<file path="src/rtl/knight_pkg.sv">
// Shared types and constants for the knight's tour checker.
// Holds the checker state enum, error classes, the knight move table and the default board size.
// Combinational definitions only; no latency or flow-control behaviour lives here.
package knight_pkg;

  localparam int DIM_DEFAULT = 5;

  typedef enum logic [1:0] {
    ST_IDLE = 2'd0,
    ST_RUN  = 2'd1,
    ST_PASS = 2'd2,
    ST_FAIL = 2'd3
  } state_e;

  typedef enum logic [2:0] {
    ERR_NONE         = 3'd0,
    ERR_OFF_BOARD    = 3'd1,
    ERR_ILLEGAL_MOVE = 3'd2,
    ERR_REVISIT      = 3'd3,
    ERR_NOT_CLOSED   = 3'd4
  } err_e;

  // The eight (dx, dy) displacements a knight can make, at 6-bit signed width
  // so differences of 5-bit coordinates never wrap.
  localparam int NUM_MOVES = 8;
  localparam logic signed [5:0] MOVE_DX [NUM_MOVES] =
    '{6'sd1, 6'sd2, 6'sd2, 6'sd1, -6'sd1, -6'sd2, -6'sd2, -6'sd1};
  localparam logic signed [5:0] MOVE_DY [NUM_MOVES] =
    '{6'sd2, 6'sd1, -6'sd1, -6'sd2, -6'sd2, -6'sd1, 6'sd1, 6'sd2};

endpackage

</file>
<file path="src/rtl/knight_move_check.sv">
// Purpose: flags whether square b is one knight move away from square a.
// Latency: purely combinational, zero cycles.
// Backpressure: none; output follows inputs continuously.
module knight_move_check (
  input  logic [4:0] a_x,
  input  logic [4:0] a_y,
  input  logic [4:0] b_x,
  input  logic [4:0] b_y,
  output logic       legal
);
  import knight_pkg::*;

  logic signed [5:0] dx;
  logic signed [5:0] dy;

  // Signed displacement from a to b, matched against the move table
  always_comb begin
    dx    = $signed({1'b0, b_x}) - $signed({1'b0, a_x});
    dy    = $signed({1'b0, b_y}) - $signed({1'b0, a_y});
    legal = 1'b0;
    for (int i = 0; i < NUM_MOVES; i++) begin
      if ((dx == MOVE_DX[i]) && (dy == MOVE_DY[i])) begin
        legal = 1'b1;
      end
    end
  end

endmodule

</file>
<file path="config.mk">
export PLATFORM = ihp-sg13g2
export DESIGN_NAME = knight_move_check
export DESIGN_NICKNAME = d
export VERILOG_FILES = /design/src/rtl/knight_pkg.sv /design/src/rtl/knight_move_check.sv
export SDC_FILE = /design/constraint.sdc
export NUM_CORES = 1
export LEC_CHECK = 0
export BUFFER_PORTS_ARGS = -buffer_cell sg13g2_buf_2
export CORE_AREA = 22 22 85 88
export DETAILED_ROUTE_END_ITERATION = 8
export DIE_AREA = 0 0 107 110
export SLEW_MARGIN = 20
export SYNTH_ARGS = -nofsm -noshare
export SYNTH_HDL_FRONTEND = slang
export SYNTH_SLANG_ARGS = --single-unit
export TNS_END_PERCENT = 100
</file>
<file path="constraint.sdc">
create_clock -name vclk -period 1.1
set_input_delay 0.165 -clock vclk [all_inputs]
set_output_delay 0.165 -clock vclk [all_outputs]
set_load 0.03 [all_outputs]
</file>
# Yosys cells after proc, flatten, opt, wreduce, memory -nomap -nowiden
# Index checks and enable logic that the tools add are counted.
# word_totals
reg_bits	0
output_inout_bits	1
# classes
n_addsub	2
n_eq_ne	8
n_mux	8
reduce_logical	8
# op_table
operator	n
$eq 6x2->1 const B	4
$eq 6x1->1 const B	2
$eq 6x3->1 const B	2
$sub 5x5->6	2
$logic_and 1x1->1	8
$mux 1	8

# Logic depth before layout (Yosys ltp)
# Gate-level depths: netlist (run 1).
# depth
word_depth	11
depth_mapped	7

# Least setup slack after synthesis (run 1)
# Ideal clock, no wire load.
# synth_path
path_type	input -> output
startpoint	input port a_x[2]
endpoint	output port legal
arrival_ps	954
required_ps	935
slack_ps	-19
path_stages	7
n_path_buf	0
path_cell_list	nand2b_2 a21o_2 nor3_2 nor3_2 nor4_1 nor4_2 a21oi_2
# synth_via
elab_chain_len	11
# synth_rtl
element	line	rtl
from (decl)	knight_move_check.sv:5	input logic [4:0] a_x,
$sub 5x5->6 (*)	knight_move_check.sv:18	dx = $signed({1'b0, b_x}) - $signed({1'b0, a_x});
$eq 6x2->1	knight_move_check.sv:22	if ((dx == MOVE_DX[i]) && (dy == MOVE_DY[i])) begin
$logic_and 1x1->1	knight_move_check.sv:22	
$mux 1 (7 in series)	knight_move_check.sv:22	
$mux 1 (*)	knight_move_check.sv:22	
to (decl)	knight_move_check.sv:9	output logic legal
# Mark *: on every way between the ends. The rest lies on a longest branch, timed or not.

# Final worst setup path (run 1)
# layout_path
startpoint	input port a_x[0]
endpoint	output port legal
# The elaborated chain is that of the path after synthesis.

==> metrics.md, run 1 <==
| Metric | Value |
|---|---|
| Die Wd | 107 um |
| Status | finished, violations left |
| N_taps | 0 |
| Routed Antenna Nets | 0 |
| Max IR drop VDD | 0.6389 mV |
| Post-Syn Area | 932.6 um2 |
| Register area | 0 um2 |
| Worst Max-Slew Pin Slew | 175.3 ps |
| Synth unique cells | 26 |
| Worst Slack Setup Final | -211.8 ps |
| Sequential area share after synthesis | 0 |
| CORE AREA | 0.004041 mm2 |
| Critical path peak fanout | 3 |
| Initial antenna violation count | 0 |
| Max-fanout violation count | 0 |
| IO Pins | 21 |
| Arrival time worst endpoint | 1150 ps |
| Final Hold Fails | 0 |
| Internal power | 0.0001028 W |
| Fraction of layout cells with a size suffix above 1 | 0.3023 |
| DRC Markers | 0 |
| Min Clock Period, post-route | 1312 ps |
| Metal3 Wirelength | 974 um |
| Syn Inst Count | 85 |
| Critical path capture point type | output port |
| Critical Path RT | 940 ps |
| WL Metal4 | 20 um |
| Detailed Route Iter0 Violations | 71 |
| First-pass GRT wire length | 3.816 mm |
| WL final | 2.393 mm |
| Post-synth top area cell | xnor2_1 |
| Power share of the sequential group | 0 |
| Die Y | 110 um |
| Leak pwr | 169.4 nW |
| Fin nets | 151 |
| DP Wirelength | 2.057 mm |
| Synth-to-layout area growth | 49.22% |
| Switch share | 0.4798 |
| Die Footprint | 0.01177 mm2 |
| WS Path Type | primary input to output port |
| Syn nets | 105 |
| Final GP Congestion | 0.5220 |
| Sw Pwr | 0.00009497 W |
| Crit share post-route | 1.193 |
| Yosys warnings | 0 |
| # setup viols final | 1 |
| Seq. pwr | 0 W |
| Share of the synthesized area in the top cell type | 0.07783 |
| FMAX | 762.3 MHz |
| Comb pwr | 0.000198 W |
| Largest net degree at the start of global routing | 5 |
| IO buf count | 21 |
| # diodes | 0 |
| Vias in the first global route | 705 |
| Finished Layout Cells | 129 |
| Max power group | combinational cells |
| Slew HR | 0.9301 |
| Placed Cells | 129 |
| Failing checks | setup timing |
| Unrepaired setup endpoints after global routing | yes |
| Final Max Slew Viols | 0 |
| Avg Cell Area, Syn | 10.97 um2 |
| Max-cap violations | 0 |
| Crit path launch type | primary input |
| Wire per inst | 18.55 um |
| Final core utilization | 0.3444 |
| Postcts setup bufs | 0 |
| PD cells | 142.2 mW/mm2 |
| GR Overflow Total | 0 |
| Synth area leaders | xnor2_1 (7.8%), nor3_2 (7.0%), nand2b_1 (6.8%) |
| Metal2 WL | 1.397 mm |
| Vias post-DR | 697 |
| Pre-antenna DRT Iters | 4 |
| Power share of the combinational group | 0.999 |
| Num sequential | 0 |
| GRT Total Usage | 0.02678 |
| Starting Density | 0.2308 |
| HP Class | primary input to output port |
| Post-DR vias/cell | 5.403 |
| Fillers | 293 |
| Row cnt | 17 |
| Clock buffers | 0 |
## power by group through the flow
stage	logic [W]	registers, W	clock network, W
after floorplan	0.000112	0	0
after global placement	0.000176	0	0
after detailed placement	0.000183	0	0
after CTS	0.000184	0	0
after global routing	0.000217	0	0
## final timing paths
kind / from / end / depth (start not counted)
setup / recovery: a_x[0] / legal / 9
hold / removal: a_x[0] / legal / 6
## cells in the mapped netlist, drive strengths merged
library cell,count
a21o,3
a21oi,2
a221oi,1
a22oi,4
and3,2
and4,1
inv,2
mux2,1
nand2,8
nand2b,9
nand3,4
nand3b,4
nor2,6
nor2b,10
nor3,8
nor4,3
o21ai,7
or2,2
xnor2,5
xor2,3
## per-layer routing
metal / GRT usage / vias to the layer above / share of wire
Metal5: 0 / - / 0
Metal1: - / 391 / -
Metal3: 0.03854 / 4 / 0.41
Metal4: 0 / 0 / 0.0084
Metal2: 0.07230 / 302 / 0.58
## placed cells by master (no fill, tap or decap), types with 2 or more instances in the layout
cell type | Yosys | final
buf_1 | 0 | 23
a22oi_1 | 4 | 4
or2_1 | 2 | 2
nand2_1 | 8 | 8
nor2b_2 | 3 | 3
nand2b_2 | 2 | 2
nand3b_1 | 4 | 4
nor2b_1 | 7 | 7
inv_1 | 2 | 2
nand2b_1 | 7 | 7
nand3_1 | 4 | 4
buf_2 | 0 | 17
xnor2_1 | 5 | 5
nor4_2 | 2 | 3
buf_8 | 0 | 3
a21o_1 | 2 | 2
a21oi_2 | 2 | 2
xor2_1 | 3 | 3
nor2_1 | 6 | 5
nor3_2 | 4 | 5
o21ai_1 | 7 | 7
nor3_1 | 4 | 3
## stage by stage
stage          setup TNS [ps]  setup slack, ps  hold slack [ps]  total power (W)  cell area (um2)
5_1_grt                -301.9           -301.9            741.6        0.0002166             1392
4_1_cts                -196.6           -196.6            714.1        0.0001843             1314
3_3_place_gp           -180.2           -180.2            710.4        0.0001763             1308
6_report               -211.8           -211.8            706.5        0.0001979             1392
3_5_place_dp           -227.7           -227.7            730.6        0.0001835             1308
2_1_floorplan          -8.568           -8.568            512.7        0.0001116            950.7
## kinds of logic after synthesis
kind of cell | count (synthesis) | share of synthesized area
buffers and inverters | 2 | 0.01168
muxes | 1 | 0.01946
xor gates and xnor gates | 8 | 0.1245
and+or+nand+nor | 57 | 0.6402
AOI/OAI and AO/OA | 17 | 0.2042
## final cells by class
type | instances | area [um2] | area share
inverter | 2 | 10.89 | 0.007823
timing repair buffer | 44 | 437.3 | 0.3142
multi-input combinational | 83 | 943.5 | 0.6780
## critical path: stages
cell,delay (ps)
buf_8,50
nor2b_2,110
and3_2,170
nor3_2,50
nor3_2,160
nor2_2,80
nor4_2,160
a21oi_2,90
buf_8,90
## timing repair
item | in CTS | in global routing
resized for setup | 1 | 6
pin swaps | 4 | 8
hold buffers | 0 | 0
setup endpoints to repair | 1 | 1
No activity file was read; power rests on OpenSTA's default activity.
==> run 2: changes to the inputs <==
Settings changed: MAX_ROUTING_LAYER set to Metal4, REMOVE_ABC_BUFFERS set to 1.
==> run 2 against run 1 <==
Against the previous run: clock-buffer cell count stayed put; total power fell by 0.41%; non-clock buffer count increased by 3; the run still ends with setup timing unresolved; wire length decreased by 1.8%; critical path type unchanged; largest cell class unchanged; combinational power is essentially flat; via count shrank 2.3%; setup slack gained 8.0 ps; core utilization grew 0.18 points; sequential share of layout area is the same.
==> metrics.md, run 2 (synthesis gave the netlist of run 1 again) <==
| Metric | Value |
|---|---|
| DP Area | 0.001297 mm2 |
| Synth-to-layout area growth | 50.00% |
| Vias post-DR | 681 |
| Largest net degree at the start of global routing | 5 |
| Commonest non-fill, non-tap cell in the layout | buf_1 |
| Wire per inst | 17.80 um |
| N_taps | 0 |
| Slowest-stage cell, CP | nand3_1 |
| Critical path capture point type | output port |
| Hold_ws | 695.4 ps |
| Post-DR vias/cell | 5.159 |
| Vias in the first global route | 753 |
| Internal power | 0.0001021 W |
| Seq. pwr | 0 W |
| Failing checks | setup timing |
| Area of the multi-input gates | 943.5 um2 |
| DP Wirelength | 2.161 mm |
| Die Wd | 107 um |
| Crit path launch type | primary input |
| Die Y | 110 um |
| Comb pwr | 0.000197 W |
| Bufs and invs on worst path | 2 |
| Setup WS pre-CTS | -283.0 ps |
| Max-fanout violation count | 0 |
| Highest-count cells in the layout ignoring fill and taps | buf_1 (26), buf_2 (18), nand2_1 (8) |
| Placed Cells | 130 |
| Arrival time worst endpoint | 1140 ps |
| Design Area, Final | 0.001399 mm2 |
| Hold Crit Start | a_x[0] |
| Min Clock Period, post-route | 1304 ps |
| # setup viols final | 1 |
| Fraction of layout cells with a size suffix above 1 | 0.2955 |
| PD cells | 140.9 mW/mm2 |
| IO buf count | 21 |
| Crit share post-route | 1.185 |
| Die Footprint | 0.01177 mm2 |
| IO Pins | 21 |
| Clock buffers | 0 |
| Switch share | 0.4814 |
| Cells along the critical path | buf_2 > xnor2_1 > nand3_1 > a22oi_1 > nor3_2 > nor3_1 > o21ai_1 > a21oi_2 > buf_8 |
| Detailed Route Iter0 Violations | 60 |
| Final Max Slew Viols | 0 |
| Leak pwr | 169.6 nW |
| Finished Layout Cells | 132 |
| Min-Delay Endpoint | legal |
| Crit path from | a_x[4] |
| Worst Max-Slew Pin Slew | 163.0 ps |
| Fin nets | 154 |
| HP Class | primary input to output port |
| Final GP Congestion | 0.6221 |
| CORE AREA | 0.004041 mm2 |
| FMAX | 767.0 MHz |
| First-pass GRT wire length | 3.988 mm |
| Unrepaired setup endpoints after global routing | yes |
| Row cnt | 17 |
| # diodes | 0 |
| WS Path Type | primary input to output port |
| DRC Markers | 0 |
| Sw Pwr | 0.00009488 W |
| Max-cap violations | 0 |
| Pre-antenna DRT Iters | 4 |
| Slew HR | 0.9350 |
| Max IR drop VDD | 0.5175 mV |
| Hold Path Depth | 6 |
| Power share of the sequential group | 0 |
| GRT Total Usage | 0.03920 |
| GR Overflow Total | 0 |
| Num sequential | 0 |
| Critical path peak fanout | 4 |
| Worst Slack Setup Final | -203.8 ps |
| WL final | 2.350 mm |
| Critical Path RT | 940 ps |
| Status | finished, violations left |
| Delay-heaviest family, CP | simple AND/OR/NAND/NOR gates |
| Routed Antenna Nets | 0 |
| Final Hold Fails | 0 |
| Power share of the combinational group | 0.999 |
| Starting Density | 0.2308 |
| Crit-path max cell delay | 170 ps |
| Max power group | combinational cells |
| Fillers | 294 |
| Hold_buf cts | 0 |
| Register area | 0 um2 |
| Final core utilization | 0.3462 |
| Initial antenna violation count | 0 |
## run 2: worst max-delay path by stage
stage          endpoint  slack, ps  cells past startpoint
6_report          legal       -200                      9
5_1_grt           legal       -280                      9
4_1_cts           legal       -240                      9
3_5_place_dp      legal       -280                      9
3_3_place_gp      legal       -180                      9
2_1_floorplan     legal        -20                      7
## run 2: routing by layer
| layer | share of wire | routed length [um] | vias to the layer above | track usage |
|---|---|---|---|---|
| Metal1 | - | - | 397 | - |
| Metal2 | 0.65 | 1521 | 278 | 0.08007 |
| Metal3 | 0.35 | 817 | 6 | 0.03790 |
| Metal4 | 0.0047 | 11 | 0 | 0 |
| Metal5 | 0 | 0 | - | - |
## run 2: layout make-up
cell class | count | share of cell area
inverters | 2 | 0.007782
repair buffers | 47 | 0.3178
multi-input cells | 83 | 0.6744
## run 2: stage by stage
step	power [W]	TNS, ps
3_3_place_gp	0.0001721	-184.5
6_report	0.0001971	-203.8
3_5_place_dp	0.0001813	-283.0
2_1_floorplan	0.0001090	-18.84
5_1_grt	0.0002176	-284.3
4_1_cts	0.0001947	-240.2
## run 2: power groups by stage
stage	Sequential, W	Combinational, W	Clock [W]
5_1_grt	0	0.000218	0
4_1_cts	0	0.000195	0
3_5_place_dp	0	0.000181	0
3_3_place_gp	0	0.000172	0
2_1_floorplan	0	0.000109	0
## run 2: repair_timing
item,in CTS,in global routing
setup buffers,1,1
endpoints found under the setup margin,1,1
pin swaps,6,3
gates cloned,0,0
resized for setup,7,1
==> run 3: changes to the inputs <==
Clock period 1.1 ns to 1.35 ns, I/O delays scaled along.
==> run 3 against run 2 <==
Against the previous run: global-route usage shrank 0.37 points; non-clock buffer count shrank 16; design area shrank 13%; setup slack gained 170 ps; largest power group unchanged; the run still ends with setup timing unresolved; combinational power shrank 28%; via count shrank 3.2%; critical endpoint unchanged.
==> metrics.md, run 3 (synthesis gave the netlist of run 1 again) <==
| Metric | Value |
|---|---|
| Max-fanout violation count | 0 |
| Worst Max-Slew Pin Slew | 175.0 ps |
| Die Wd | 107 um |
| # setup viols final | 1 |
| Status | finished, violations left |
| Max power group | combinational cells |
| Starting Density | 0.2308 |
| DP Wirelength | 1.978 mm |
| WL final | 2.187 mm |
| Slowest-stage cell, CP | nor4_2 |
| Crit share post-route | 1.029 |
| Critical path peak fanout | 3 |
| Worst Slack Setup Final | -38.48 ps |
| Critical Path RT | 1150 ps |
| Arrival time worst endpoint | 1190 ps |
| PD cells | 116.6 mW/mm2 |
| Setup TNS | -38.48 ps |
| Fraction of layout cells with a size suffix above 1 | 0.3362 |
| Design Area, Final | 0.001223 mm2 |
| # diodes | 0 |
| Post-DR vias/cell | 5.681 |
| Power share of the combinational group | 0.999 |
| Final GP Congestion | 0.6220 |
| Pre-antenna DRT Iters | 4 |
| Power share of the sequential group | 0 |
| Detailed Route Iter0 Violations | 48 |
| WS Path Type | primary input to output port |
| Initial antenna violation count | 0 |
| Largest net degree at the start of global routing | 5 |
| Vias post-DR | 659 |
| Synth-to-layout area growth | 31.13% |
| Die Y | 110 um |
| Critical path capture point type | output port |
| GR Overflow Total | 0 |
| Final Hold Fails | 0 |
| Num sequential | 0 |
| FMAX | 720.2 MHz |
| Register area | 0 um2 |
| GRT Total Usage | 0.03547 |
| Final Max Slew Viols | 0 |
| Cells along the critical path | buf_2 > nor2b_2 > nand3_1 > and4_1 > nor3_2 > nor2_2 > nor4_2 > a21oi_2 > buf_4 |
| Internal power | 0.00006867 W |
| Wire per inst | 18.85 um |
| DRC Markers | 0 |
| Min Clock Period, post-route | 1388 ps |
| Fin nets | 138 |
| Highest-count cells in the layout ignoring fill and taps | buf_2 (20), buf_1 (10), nand2_1 (8) |
| Unrepaired setup endpoints after global routing | yes |
| Seq. pwr | 0 W |
| Clock buffers | 0 |
| Placed Cells | 114 |
| Leak pwr | 178.0 nW |
| First-pass GRT wire length | 3.578 mm |
| Crit path launch type | primary input |
| Finished Layout Cells | 116 |
| Comb pwr | 0.000142 W |
| Delay-heaviest family, CP | simple AND/OR/NAND/NOR gates |
| Slew HR | 0.9302 |
| N_taps | 0 |
| Commonest non-fill, non-tap cell in the layout | buf_2 |
| Bufs and invs on worst path | 2 |
| IO Pins | 21 |
| Max IR drop VDD | 0.3887 mV |
| Routed Antenna Nets | 0 |
| Switch share | 0.5170 |
| DP Area | 0.001181 mm2 |
| Fillers | 297 |
| Hold_buf cts | 0 |
| Die Footprint | 0.01177 mm2 |
| Sw Pwr | 0.00007370 W |
| Vias in the first global route | 650 |
| Failing checks | setup timing |
| CORE AREA | 0.004041 mm2 |
| HP Class | primary input to output port |
| Area of the multi-input gates | 943.5 um2 |
| IO buf count | 21 |
| Row cnt | 17 |
| Max-cap violations | 0 |
| Crit-path max cell delay | 150 ps |
[run 3: worst min-delay path, stage by stage]
cell	delay, ps
buf_2	70
nor2b_1	80
o21ai_1	50
a21oi_2	60
buf_4	90
[run 3: metal layers]
layer	share of wire	global-route usage	routed length, um
Metal2	0.62	0.07394	1354
Metal3	0.37	0.03312	818
Metal4	0.0064	0	14
Metal5	0	-	0
[run 3: path summary, 6_finish.rpt]
path,startpoint,to,slack [ps],depth (start not counted)
min,b_x[0],legal,750,5
max,a_x[0],legal,-40,9
[run 3: stage by stage]
stage	worst slack, ps	util	hold slack, ps	power, W
floorplan	156.2	-	581.8	0.00008881
global placement	-8.869	0.2923	765.0	0.0001303
detailed placement	-114.9	0.2923	771.6	0.0001369
CTS	-64.93	0.2973	762.5	0.0001400
global route	-155.6	0.3026	787.9	0.0001588
finish	-38.48	0.3026	754.2	0.0001426
[run 3: area by class of cell]
| type | count | area share |
|---|---|---|
| inverter | 2 | 0.008902 |
| multi-input combinational | 83 | 0.7715 |
| timing repair buffer | 31 | 0.2196 |
[run 3: repair_timing]
action	4_1_cts	5_1_grt
pin swaps	5	3
setup buffers	0	2
setup endpoints to repair	1	1
resized for setup	3	1
cloned	0	0
[run 3: power by group through the flow]
stage / logic, W / clock network (W) / registers [W]
after floorplan: 0.0000888 / 0 / 0
after global placement: 0.000130 / 0 / 0
after detailed placement: 0.000137 / 0 / 0
after CTS: 0.000140 / 0 / 0
after global routing: 0.000159 / 0 / 0
